**src/rtl/lab_alu_pipe.sv**
```systemverilog
// Two-stage pipelined ALU: S1 captures operands, S2 holds the result and its flags.
// The accumulator is loaded with each result as it leaves S1, so chained accumulate beats need no bubble.
module lab_alu_pipe #(
  parameter int unsigned WIDTH = 8
) (
  input  logic             clk,
  input  logic             rst_n,
  input  logic             in_valid,
  output logic             in_ready,
  input  logic [WIDTH-1:0] in_a,
  input  logic [WIDTH-1:0] in_b,
  input  logic [2:0]       in_op,
  input  logic             in_acc,
  input  logic             acc_clr,
  output logic             out_valid,
  input  logic             out_ready,
  output logic [WIDTH-1:0] out_f,
  output logic             out_carry,
  output logic             out_zero
);

  typedef enum logic [2:0] {
    OP_AND  = 3'b000,
    OP_OR   = 3'b001,
    OP_XNOR = 3'b010,
    OP_NOTA = 3'b011,
    OP_ADD  = 3'b100,
    OP_SUB  = 3'b101,
    OP_XOR  = 3'b110,
    OP_B    = 3'b111
  } op_e;

  logic             s1_valid_q, s1_valid_d;
  logic [WIDTH-1:0] s1_a_q, s1_a_d;
  logic [WIDTH-1:0] s1_b_q, s1_b_d;
  op_e              s1_op_q, s1_op_d;
  logic             s1_acc_q, s1_acc_d;

  logic             out_valid_q, out_valid_d;
  logic [WIDTH-1:0] f_q, f_d;
  logic             carry_q, carry_d;
  logic             zero_q, zero_d;
  logic [WIDTH-1:0] acc_q, acc_d;

  logic             s2_adv;
  logic             move;
  logic             in_fire;
  logic [WIDTH-1:0] a_eff;
  logic [WIDTH:0]   sum;
  logic [WIDTH:0]   diff;
  logic [WIDTH-1:0] f_c;
  logic             carry_c;

  always_comb begin
    s2_adv   = !out_valid_q || out_ready;
    move     = s1_valid_q && s2_adv;
    in_ready = !s1_valid_q || s2_adv;
    in_fire  = in_valid && in_ready;

    a_eff = s1_acc_q ? acc_q : s1_a_q;
    sum   = {1'b0, a_eff} + {1'b0, s1_b_q};
    diff  = {1'b0, a_eff} - {1'b0, s1_b_q};

    f_c     = '0;
    carry_c = 1'b0;
    unique case (s1_op_q)
      OP_AND:  f_c = a_eff & s1_b_q;
      OP_OR:   f_c = a_eff | s1_b_q;
      OP_XNOR: f_c = ~(a_eff ^ s1_b_q);
      OP_NOTA: f_c = ~a_eff;
      OP_ADD:  {carry_c, f_c} = sum;
      OP_SUB:  {carry_c, f_c} = diff;
      OP_XOR:  f_c = a_eff ^ s1_b_q;
      OP_B:    f_c = s1_b_q;
      default: f_c = '0;
    endcase
  end

  always_comb begin
    s1_valid_d = s1_valid_q;
    s1_a_d     = s1_a_q;
    s1_b_d     = s1_b_q;
    s1_op_d    = s1_op_q;
    s1_acc_d   = s1_acc_q;
    if (in_fire) begin
      s1_valid_d = 1'b1;
      s1_a_d     = in_a;
      s1_b_d     = in_b;
      s1_op_d    = op_e'(in_op);
      s1_acc_d   = in_acc;
    end else if (move) begin
      s1_valid_d = 1'b0;
    end

    out_valid_d = out_valid_q && !out_ready;
    f_d         = f_q;
    carry_d     = carry_q;
    zero_d      = zero_q;
    if (move) begin
      out_valid_d = 1'b1;
      f_d         = f_c;
      carry_d     = carry_c;
      zero_d      = (f_c == '0);
    end

    // A clear coinciding with a move still lets the move use the old acc; clear wins the update.
    if (acc_clr)   acc_d = '0;
    else if (move) acc_d = f_c;
    else           acc_d = acc_q;
  end

  always_ff @(posedge clk or negedge rst_n) begin
    if (!rst_n) begin
      s1_valid_q  <= 1'b0;
      s1_a_q      <= '0;
      s1_b_q      <= '0;
      s1_op_q     <= OP_AND;
      s1_acc_q    <= 1'b0;
      out_valid_q <= 1'b0;
      f_q         <= '0;
      carry_q     <= 1'b0;
      zero_q      <= 1'b0;
      acc_q       <= '0;
    end else begin
      s1_valid_q  <= s1_valid_d;
      s1_a_q      <= s1_a_d;
      s1_b_q      <= s1_b_d;
      s1_op_q     <= s1_op_d;
      s1_acc_q    <= s1_acc_d;
      out_valid_q <= out_valid_d;
      f_q         <= f_d;
      carry_q     <= carry_d;
      zero_q      <= zero_d;
      acc_q       <= acc_d;
    end
  end

  assign out_valid = out_valid_q;
  assign out_f     = f_q;
  assign out_carry = carry_q;
  assign out_zero  = zero_q;

endmodule

```
**config.mk**
```make
export PLATFORM = asap7
export DESIGN_NAME = lab_alu_pipe
export DESIGN_NICKNAME = d
export VERILOG_FILES = /design/src/rtl/lab_alu_pipe.sv
export SDC_FILE = /design/constraint.sdc
export NUM_CORES = 1
export LEC_CHECK = 0
export ABC_AREA = 1
export BUFFER_PORTS_ARGS = -buffer_cell BUFx2_ASAP7_75t_R
export CAP_MARGIN = 20
export CORE_MARGIN = 3
export CORE_UTILIZATION = 57
export CORNER = TC
export CTS_CLUSTER_SIZE = 14
export DETAILED_ROUTE_END_ITERATION = 12
export GPL_ROUTABILITY_DRIVEN = 0
export PLACE_DENSITY = 0.79
export SLEW_MARGIN = 25
export SYNTH_ARGS = -nofsm -noshare
export SYNTH_HDL_FRONTEND = slang
export SYNTH_SLANG_ARGS = --single-unit
```
**constraint.sdc**
```tcl
# times in ps, capacitances in fF
create_clock -name clk -period 550 [get_ports clk]
set_clock_uncertainty 15 [all_clocks]
set_input_delay 82.5 -clock clk [delete_from_list [all_inputs] [get_ports clk]]
set_output_delay 82.5 -clock clk [all_outputs]
set_load 1 [all_outputs]
```
Yosys cells after proc, flatten, opt, wreduce, memory -nomap -nowiden:

Cells that the tools add are included.
W data, S select, Z words.

* bits in registers: 40
* input bits: 25
* output and inout port bits: 12
* logic and storage cells: 44

* add/subtract/negate cells: 2
* equal/unequal tests: 7
* mux-type cells: 8
* bitwise gates (word level): 5
* reduce and logical (&&, ||, !) cells: 12

Operator list (count)
* $pmux W8 S8: 1
* $mux W8: 3
* $not A8 Y8: 2
* $eq A3 B3 Y1 const B: 4
* $add A8 B8 Y9: 1
* $sub A8 B8 Y9: 1
* $and A8 B8 Y8: 1
* $logic_not A8 Y1: 1
* $or A8 B8 Y8: 1
* $xor A8 B8 Y8: 1
* $eq A3 B2 Y1 const B: 2
* $reduce_bool A2 Y1: 2
* $eq A3 B1 Y1 const B: 1
* $logic_and A1 B1 Y1: 3
* $logic_not A1 Y1: 3
* $logic_not A3 Y1: 1
* $mux W1: 3
* $logic_or A1 B1 Y1: 2
* $pmux W1 S2: 1

Depth between registers and ports, before layout:

Gate-level depths: netlist of the first run.

* depth after elaboration: 6
* depth in mapped cells: 17
* gate-level depth less buffers: 16

Worst setup path after synthesis of the first run:

No wires, ideal clock.

* kind: register -> register
* start: register s1_acc_q
* end: register zero_q (netlist: out_zero)
* setup time: 22.9 ps
* data arrival time: 367.7 ps
* required time: 512.1 ps
* slack: 144.3 ps
* cell stages (with the launch flop): 16
* path buffers: 2
* clock period less this slack: 405.7 ps
* cells stage by stage: DFFASRHQNx1 BUFx12f BUFx12f AND2x2 NOR2x1 INVx2 FAx1 NAND2x1 NAND3x1 NOR3x1 NAND3x1 NOR2x1 NAND2x1 NOR2x1 NAND2x1 OAI21x1

* word-level cells in the longest chain between the ends: 5
* elaborated cells between the ends (all ways): 10
* those cells by class: add/sub (2); mux (2); bitwise (5); reduce/logical (1)

RTL lines
* from (decl): line 37 `logic s1_acc_q, s1_acc_d;`
* from (signal assigned): line 118 `s1_acc_q <= 1'b0;`
* from (signal assigned): line 129 `s1_acc_q <= s1_acc_d;`
* $mux W8 *: line 60 `a_eff = s1_acc_q ? acc_q : s1_a_q;`
* branches (longest 2 deep; another with $sub A8 B8 Y9)
* $pmux W8 S8 *: line 66 `unique case (s1_op_q)`
* $logic_not A8 Y1 *: line 103 `zero_d = (f_c == '0);`
* to (signal assigned): line 133 `zero_q <= zero_d;`
* to (decl): line 42 `logic zero_q, zero_d;`

Every way passes the cells marked *.
A chain may end at the register's enable or synchronous reset.

Worst setup path after layout of the first run:

* start: register s1_acc_q
* end: register acc_q[6]

* word-level cells in the longest chain between the ends: 6
* elaborated cells between the ends (all ways): 11
* those cells by class: add/sub (2); mux (4); bitwise (5)

RTL lines
* $mux W8 *: line 60
* branches (longest 2 deep; another with $sub A8 B8 Y9)
* $pmux W8 S8 *: line 66
* $mux W8 *: line 108 `else if (move) acc_d = f_c;`
* $mux W8 *: line 107 `if (acc_clr) acc_d = '0;`
* to (signal assigned): line 123 `acc_q <= '0;`
* to (signal assigned): line 134 `acc_q <= acc_d;`
* to (decl): line 43 `logic [WIDTH-1:0] acc_q, acc_d;`

Every way passes the cells marked *. The select of a mux whose other input is x is not followed.

==> results of run 1 <==
## cells in the final DEF (no fill, tap or decap), types with 3 or more instances in the layout
cell,synthesis,routed
TIEHIx1,1,40
INVx2,4,4
DFFASRHQNx1,40,40
AND3x1,9,9
OAI21x1,42,42
AO21x1,40,40
NAND2x1,67,67
NOR2x1,61,61
AND2x2,12,12
XOR2x2,4,4
NAND2x2,9,9
OR2x2,3,3
NAND3x1,5,5
INVx1,75,75
AOI21x1,34,34
AOI22x1,4,4
BUFx2,12,41
## sequential cells by signal, indices dropped and copies added, names as in the netlist
signal and flops:
acc_q 8, out_carry 1, out_f 8, out_valid 1
out_zero 1, s1_a_q 8, s1_acc_q 1, s1_b_q 8
s1_op_q 3, s1_valid_q 1
## worst paths after layout
check	startpoint	end	slack, ps	depth (start not counted)
setup reg to reg	s1_acc_q$_DFFE_PN0P_	acc_q[6]$_DFFE_PN0P_	109	15
setup / recovery	s1_acc_q$_DFFE_PN0P_	acc_q[6]$_DFFE_PN0P_	109	15
min in group asynchronous	rst_n	out_f[5]$_DFFE_PN0P_	35	1
hold / removal	in_b[6]	s1_b_q[6]$_DFFE_PN0P_	24	2
hold reg to reg	out_f[7]$_DFFE_PN0P_	out_f[7]$_DFFE_PN0P_	40	1
max in group asynchronous	rst_n	s1_b_q[4]$_DFFE_PN0P_	440	1
## cell families (layout without fill, tap and decap cells)
group	after synthesis	count (layout)	synth area share
other	1	40	0.000844
XOR/XNOR	4	4	0.0124
AND/OR/NAND/NOR	171	171	0.308
AO/OA/AOI/OAI	128	128	0.275
buffers and inverters	97	126	0.103
adder cells (fa/ha/maj)	2	2	0.00787
flip-flops	40	40	0.292
## layer usage
metal | vias up | routed length, µm | part of all wire
M6 | 0 | 0 | 0
M7 | - | 0 | 0
M4 | 37 | 114 | 0.11
M2 | 2035 | 371 | 0.35
M5 | 0 | 42 | 0.040
M3 | 201 | 521 | 0.50
M1 | 1481 | - | -
## final cells by class
type / count / area, µm²
repair buffers: 37 / 2.71
multi-input cells: 305 / 31.3
clock inverters: 1 / 0.0875
well taps: 68 / 1.98
inverters: 82 / 3.86
fillers: 508 / 29.8
flip-flops and latches: 40 / 15.2
clock buffers: 6 / 0.569
tie cells: 40 / 1.75
## per-stage QoR
step / util / setup WS [ps]
6_report: 0.658 / 109
5_1_grt: 0.658 / 89.9
4_1_cts: 0.658 / 112
3_5_place_dp: 0.651 / 117
3_3_place_gp: 0.651 / 124
2_1_floorplan: - / 144
## where the power goes
group	total (W)	switching (W)	internal [W]
Combinational	0.000247	0.000159	0.0000874
Clock	0.0000473	0.0000295	0.0000178
Sequential	0.000113	0.0000193	0.0000941
Total	0.000407	0.000208	0.000199
==> out/results.txt, run 1 <==
first-pass GRT wire length = 1.69 mm
Tot Pwr = 0.000407 W
mapped cell area = 51.8 µm²
Cells after Synth = 443
Post-synth ARST share = 1.00
M2 usage = 0.112
Num Clock Sinks = 40
leak pwr = 37.1 nW
core box area = 87.2 µm²
fin crit share = 0.801
wire per inst = 1.81 µm
Yosys warnings = 1
final setup TNS = 0 ps
status = complete, no violations
cts bufs inserted = 5
crit path buf inv count = 4
via count = 3754
relative slew slack = 0.414
vias in the first global route = 3405
H-tree levels = 2
critical path's slowest cell = DFFASRHQNx1
Ports = 37
HP Class = in2reg
maximum clock frequency = 2270 MHz
Slew Viols, Final = 0
nets@finish = 538
Synth Flop Type = DFFASRHQNx1
RSZ-0062 raised after global routing = no
post-CTS setup buffer count = 0
overall global routing resource usage = 0.0527
Peak VDD IR = 0.00211 V
HPWL Detailed = 877 µm
fraction of layout cells with a size suffix above 1 = 0.160
slowest stage delay, CP = 61 ps
WS Path Type = reg2reg
Antenna diodes = 0
top cells by count, synth = INVx1, NAND2x1, NOR2x1
flops & latches, synth = 40
Slew @ Worst Pin = 187 ps
max capacitance violation total = 0
vias per cell = 6.48
die area = 241 µm²
Setup Viol. Count Final = 0
Final Instance Area = 57.4 µm²
CTS clk-pin slew, worst paths = 39 ps
Cell Area, Placed = 56.8 µm²
sequential area share after synthesis = 0.292
Clk Latency, worst-skew pair = 55 ps
Power Dens Cells = 7090 nW/µm²
largest net degree at the start of global routing = 41
Top delay family on crit path = compound AO/OA/AOI/OAI gates
Rows = 34
Syn Area/Cell = 0.117 µm²
die width = 15.5 µm
first drt pass iteration count = 4
final std cells w/o fill = 579
final hold viol count = 0
DRC = 0
DRT Wirelength = 1.05 mm
CTS Hold Bufs = 0
GR peak layer = M2
Antenna Nets Post-Route = 0
Worst Setup Start Kind = register
Die H = 15.5 µm
Initial Utilization = 0.594
final hold slack = 24.4 ps
crit-path most repeated cell = OAI21x1
IO Port Bufs = 36
CP arrival = 462 ps
Post-Place Cells = 572
clock root cell = BUFx2
GRT M3 Usage = 0.108
Required @ worst endpoint = 572 ps
Synth area leader = DFFASRHQNx1
post-synth top area share = 0.292
TritonCTS clock tree = built
post-cts resize count = 0
grt ovf = 0
grt M4 use = 0.0213
min cycle time layout = 441 ps
count of different cell masters after synthesis = 32
count leader, synth = INVx1
Clock Path Buffers = 2
DR iter-0 viols = 40
CP Max Fanout = 18
Critical Path Sink Type = register
critical path, cell by cell = BUFx3 -> NOR2x1 -> NOR2x1 -> INVx2 -> FAx1 -> INVx1 -> OAI21x1 -> AOI21x1 -> OAI21x1 -> OAI21x1 -> OAI21x1 -> INVx1 -> AOI21x1 -> NAND2x1 -> AOI21x1
Area contributors post-synth = DFFASRHQNx1, NAND2x1, NOR2x1, OAI21x1, AOI21x1
area growth from synthesis to layout = 10.7%
No activity file was read; power rests on OpenSTA's default activity.
==> run 2: changes to the inputs <==
--- a/config.mk
+++ b/config.mk
@@ -5,11 +5,11 @@
 export SDC_FILE = /design/constraint.sdc
 export NUM_CORES = 1
 export LEC_CHECK = 0
-export ABC_AREA = 1
+export ABC_AREA = 0
 export BUFFER_PORTS_ARGS = -buffer_cell BUFx2_ASAP7_75t_R
 export CAP_MARGIN = 20
 export CORE_MARGIN = 3
-export CORE_UTILIZATION = 57
+export CORE_UTILIZATION = 55
 export CORNER = TC
 export CTS_CLUSTER_SIZE = 14
 export DETAILED_ROUTE_END_ITERATION = 12
==> constraint.sdc (replaced) <==
# times in ps, capacitances in fF
create_clock -name clk -period 380 [get_ports clk]
set_clock_uncertainty 15 [all_clocks]
set_input_delay 57 -clock clk [delete_from_list [all_inputs] [get_ports clk]]
set_output_delay 57 -clock clk [all_outputs]
set_load 1 [all_outputs]
==> run 2 against run 1 <==
The flow now finishes with violations (setup timing). Synthesized cell count is 13% lower. Die area up 0.22%. Hold slack got worse by 20 ps. Final area grew 13%. Clock power is 49% higher. First-iteration DRC count rose to 4.4 times the previous value. Flip-flop and latch count stayed put. Wire length grew 26%. Register-to-register slack got worse by 200 ps. Non-clock buffer count up 108. Sequential power increased by 35%. Critical path type unchanged. Largest cell class unchanged. Highest routed layer unchanged.
==> out/results.txt, run 2 <==
adder and majority gate portion of the synthesized area = 0.0343
first-pass GRT wire length = 2.06 mm
TritonCTS clock tree = built
final hold viol count = 0
Syn Area/Cell = 0.130 µm²
post-synth top area share = 0.302
Worst Setup Start Kind = register
DR iter-0 viols = 175
cts bufs inserted = 5
count leader, synth = AO21x1
Required @ worst endpoint = 403 ps
CP arrival = 489 ps
HPWL Detailed = 989 µm
RSZ-0062 raised after global routing = yes
first drt pass iteration count = 5
sequential area share after synthesis = 0.302
Ports = 37
min cycle time layout = 466 ps
clock root cell = BUFx2
slowest stage delay, CP = 81 ps
vias per cell = 7.15
flops & latches, synth = 40
M2 wire length = 409 µm
Setup Viol. Count Final = 14
WS Path Type = reg2reg
grt ovf = 0
max capacitance violation total = 0
Final Instance Area = 65.0 µm²
area growth from synthesis to layout = 29.4%
Antenna Nets Post-Route = 0
Min-Delay Endpoint = out_valid$_DFF_PN0_
CTS clk-pin slew, worst paths = 45 ps
HP Class = in2reg
final std cells w/o fill = 618
number of fillers in the final layout = 399
failing checks = setup timing
Post-Place Cells = 573
Critical R2R Capture = acc_q[6]$_DFFE_PN0P_
H-tree levels = 2
nets@finish = 576
Post-synth ARST share = 1.00
worst hold stages = 3
commonest non-fill, non-tap cell in the layout = BUFx3
top cells by count, synth = AO21x1, DFFASRHQNx1, INVx1, NOR2x1, NAND2x1
relative slew slack = 0.434
largest net degree at the start of global routing = 41
Power Dens Cells = 9990 nW/µm²
Worst Setup Slack, final = -86.3 ps
via count = 4420
Num Clock Sinks = 40
core box area = 87.2 µm²
largest family of logic cells by synthesized area = compound AO/OA/AOI/OAI gates
Synth Flop Type = DFFASRHQNx1
Clock Path Buffers = 2
Initial Utilization = 0.576
CP Max Fanout = 4
post-synthesis xor/xnor area fraction = 0.0482
fin crit share = 1.23
fraction of layout cells with a size suffix above 1 = 0.462
overall global routing resource usage = 0.0637
Slew @ Worst Pin = 181 ps
R2R setup slack = -86 ps
Die H = 15.6 µm
mapped cell area = 50.2 µm²
vias in the first global route = 4027
crit-path most repeated cell = OA211x2
count of different cell masters after synthesis = 39
DRC = 0
Clk Latency, worst-skew pair = 58 ps
final hold slack = 4.09 ps
Yosys warnings = 1
status = finished, violations left
die area = 242 µm²
leak pwr = 47.4 nW
Cells after Synth = 387
Max Used Layer = M5
Peak VDD IR = 0.00336 V
maximum clock frequency = 2140 MHz
critical path's slowest cell = DFFASRHQNx1
Place WS = -77.4 ps
Critical R2R Launch = s1_acc_q$_DFFE_PN0P_
IO Port Bufs = 36
die width = 15.6 µm
fraction of the mapped netlist area in compound gates = 0.311
hold_sp = out_ready
final setup TNS = -710 ps
Synth area leader = DFFASRHQNx1
DRT Wirelength = 1.33 mm
Cell Area, Placed = 60.8 µm²
wire per inst = 2.14 µm
Rows = 34
FF-to-FF path depth = 13
critical path, cell by cell = AND2x2 -> AO21x2 -> AND2x4 -> FAx1 -> INVx1 -> AOI221x1 -> AO221x1 -> OA211x2 -> OR5x1 -> OA211x2 -> AO21x1 -> AND3x2 -> AOI211x1
Slew Viols, Final = 0
M4 WL post-DR = 179 µm
M3 wire len = 705 µm
Antenna diodes = 0
post-synthesis simple-gate area fraction = 0.229
Area contributors post-synth = DFFASRHQNx1, AO21x1, NOR2x1, NAND2x1, XNOR2x2
commonest non-fill, non-tap cells in the layout = BUFx3, BUFx2, AO21x1, DFFASRHQNx1, TIEHIx1
Critical Path Sink Type = register
[run 2: metrics by stage]
stage / utilization / power [W]
after global placement: 0.697 / 0.000543
after detailed placement: 0.697 / 0.000548
final: 0.745 / 0.000649
after global routing: 0.745 / 0.000670
after floorplan: - / 0.000440
after CTS: 0.734 / 0.000634
[run 2: logic make-up after synthesis]
family | after synthesis
buf+inv | 61
simple gates | 125
flops | 40
fa+ha+maj | 12
compound gates | 133
xor+xnor | 15
other cells | 1
[run 2: what timing repair did]
action                                 4_1_cts  5_1_grt
gates resized for setup                      8        8
setup endpoints to repair                   14       14
pin swaps                                   17       10
hold buffers                                15        6
setup buffers                               13        4
endpoints found under the hold margin       15        6
[run 2: layer usage]
metal	vias to the layer above	global-route usage
M5	0	0.0124
M7	-	0
M1	1643	-
M3	346	0.139
M4	31	0.0247
M6	0	0
M2	2400	0.130
[run 2: critical path, delay by kind of cell, from the launching register on]
family / cells / cell delay (ps)
buffers and inverters: 1 / 22
AOI/OAI and AO/OA: 7 / 197
DFF: 1 / 81
and+or+nand+nor: 4 / 111
adders and majority gates: 1 / 20
[run 2: cell type report]
cell class | instances | area [µm²] | area share
clock inverters | 2 | 0.175 | 0.00269
repair buffers | 145 | 12.4 | 0.191
tie cells | 40 | 1.75 | 0.0269
multi-input cells | 285 | 31.5 | 0.485
well taps | 68 | 1.98 | 0.0305
flip-flops and latches | 40 | 15.2 | 0.233
clock buffers | 6 | 0.539 | 0.00830
inverters | 32 | 1.44 | 0.0222
[run 2: where the power goes]
| group | switching [W] | internal, W | leakage [nW] | total (W) |
|---|---|---|---|---|
| Combinational | 0.000202 | 0.000224 | 39.7 | 0.000426 |
| Clock | 0.0000454 | 0.0000251 | 0.784 | 0.0000704 |
| Sequential | 0.0000201 | 0.000133 | 6.86 | 0.000153 |
[run 2: how the worst max path moves through the flow]
stage	start	to	slack (ps)	cells after the start
after floorplan	s1_acc_q$_DFFE_PN0P_	acc_q[6]$_DFFE_PN0P_	-118	14
after global placement	s1_acc_q$_DFFE_PN0P_	acc_q[6]$_DFFE_PN0P_	-70	13
after detailed placement	s1_acc_q$_DFFE_PN0P_	acc_q[6]$_DFFE_PN0P_	-77	13
after CTS	s1_acc_q$_DFFE_PN0P_	acc_q[6]$_DFFE_PN0P_	-72	13
after global routing	s1_acc_q$_DFFE_PN0P_	acc_q[6]$_DFFE_PN0P_	-97	13
final	s1_acc_q$_DFFE_PN0P_	acc_q[6]$_DFFE_PN0P_	-86	13
==> run 3: changes to the inputs <==
--- a/config.mk
+++ b/config.mk
@@ -8,13 +8,14 @@
 export ABC_AREA = 0
 export BUFFER_PORTS_ARGS = -buffer_cell BUFx2_ASAP7_75t_R
 export CAP_MARGIN = 20
+export CORE_ASPECT_RATIO = 0.8
 export CORE_MARGIN = 3
 export CORE_UTILIZATION = 55
 export CORNER = TC
 export CTS_CLUSTER_SIZE = 14
 export DETAILED_ROUTE_END_ITERATION = 12
 export GPL_ROUTABILITY_DRIVEN = 0
-export PLACE_DENSITY = 0.79
+export PLACE_DENSITY = 0.78
 export SLEW_MARGIN = 25
 export SYNTH_ARGS = -nofsm -noshare
 export SYNTH_HDL_FRONTEND = slang
==> run 3 against run 2 <==
The flow still finishes with violations (setup timing). Flip-flop and latch count unchanged. Critical path depth unchanged. Combinational power down 2%. Final area down 1.1%. Core utilization up 0.086 points. Setup slack better by 6.9 ps. Critical path type unchanged. Highest routed layer unchanged.
==> out/results.txt, run 3 (synthesis results as in run 2) <==
largest net degree at the start of global routing = 41
slowest stage delay, CP = 79 ps
Die H = 14.5 µm
crit path buf inv count = 1
Initial Utilization = 0.583
die area = 243 µm²
WS Path Type = reg2reg
RSZ-0062 raised after global routing = yes
DRT Wirelength = 1.29 mm
maximum clock frequency = 2180 MHz
Critical Path Sink Type = register
Antenna diodes = 0
Ports = 37
final hold slack = 2.60 ps
wire per inst = 2.16 µm
failing checks = setup timing
Peak VDD IR = 0.00422 V
Required @ worst endpoint = 407 ps
relative slew slack = 0.423
max capacitance violation total = 0
core box area = 86.2 µm²
Rows = 30
HPWL Detailed = 997 µm
area growth from synthesis to layout = 27.9%
Power Dens Cells = 10100 nW/µm²
Top delay family on crit path = simple AND/OR/NAND/NOR gates
first drt pass iteration count = 3
final hold viol count = 0
cts bufs inserted = 5
CP Max Fanout = 4
Worst Setup Slack, final = -79.5 ps
TritonCTS clock tree = built
critical path's slowest cell = DFFASRHQNx1
CTS clk-pin slew, worst paths = 27 ps
first-pass GRT wire length = 2.01 mm
via count = 4377
fraction of layout cells with a size suffix above 1 = 0.450
commonest non-fill, non-tap cells in the layout = BUFx3, BUFx2, AO21x1, DFFASRHQNx1, TIEHIx1
HP Class = in2reg
Setup Viol. Count Final = 14
Antenna Nets Post-Route = 0
crit-path most repeated cell = AND4x1
vias per cell = 7.30
min cycle time layout = 459 ps
DRC = 0
final setup TNS = -593 ps
critical path, cell by cell = AND2x2 -> AO21x2 -> AND2x4 -> FAx1 -> INVx1 -> AOI221x1 -> AO221x1 -> OR3x1 -> OA21x2 -> AND4x1 -> AND5x1 -> AND4x1 -> AO32x2
commonest non-fill, non-tap cell in the layout = BUFx3
Num Clock Sinks = 40
Slew Viols, Final = 0
vias in the first global route = 3989
nets@finish = 566
H-tree levels = 2
Slew @ Worst Pin = 185 ps
IO Port Bufs = 36
status = finished, violations left
clock root cell = BUFx4
Tot Pwr = 0.000649 W
DR iter-0 viols = 200
overall global routing resource usage = 0.0628
CP arrival = 487 ps
die width = 16.7 µm
fin crit share = 1.21
Clk Latency, worst-skew pair = 59 ps
Worst Setup Start Kind = register
grt ovf = 0
Clock Path Buffers = 2
leak pwr = 46.9 nW
[run 3: layout make-up]
type                            instances  area [µm²]
Multi-Input combinational cell        285        31.7
Fill cell                             441        21.9
Sequential cell                        40        15.2
Timing Repair Buffer                  135        11.7
Tap cell                               60        1.75
Tie cell                               40        1.75
Inverter                               32        1.43
Clock buffer                            5       0.510
Clock inverter                          3       0.277
[run 3: path summary, 6_finish.rpt]
kind | depth (start not counted) | startpoint | slack [ps] | to
max in group asynchronous | 1 | rst_n | 297 | s1_op_q[2]$_DFFE_PN0P_
worst max-delay path | 13 | s1_acc_q$_DFFE_PN0P_ | -79 | out_zero$_DFFE_PN0P_
worst min register to register | 1 | out_f[0]$_DFFE_PN0P_ | 41 | out_f[0]$_DFFE_PN0P_
worst min-delay path | 2 | in_a[1] | 3 | s1_a_q[1]$_DFFE_PN0P_
worst max register to register | 13 | s1_acc_q$_DFFE_PN0P_ | -79 | out_zero$_DFFE_PN0P_
min in group asynchronous | 1 | rst_n | 9 | acc_q[7]$_DFFE_PN0P_
[run 3: per-stage QoR]
step / util / setup WS [ps] / cells / instance area [µm²]
2_1_floorplan: - / -118 / 426 / 52.1
3_3_place_gp: 0.705 / -75.5 / 565 / 60.7
3_5_place_dp: 0.705 / -83.9 / 565 / 60.7
4_1_cts: 0.741 / -71.3 / 595 / 63.9
5_1_grt: 0.746 / -87.6 / 600 / 64.2
6_report: 0.746 / -79.5 / 600 / 64.2
[run 3: layer usage]
layer	routed length (µm)	part of all wire	track usage
M7	0	0	0
M2	426	0.33	0.136
M3	656	0.51	0.131
M6	0	0	0
M4	165	0.13	0.0177
M5	46	0.036	0.0175
[run 3: what timing repair did]
item                                   4_1_cts  5_1_grt
pin swaps                                   28       10
endpoints found under the hold margin       14        5
gates resized for setup                     16        2
setup endpoints to repair                   14       14
setup buffers                               10        2
hold buffers                                14        5
[run 3: where the power goes]
group | total (W) | internal, W | switching [W]
combinational | 0.000419 | 0.000220 | 0.000200
clock | 0.0000761 | 0.0000282 | 0.0000479
sequential | 0.000153 | 0.000133 | 0.0000200
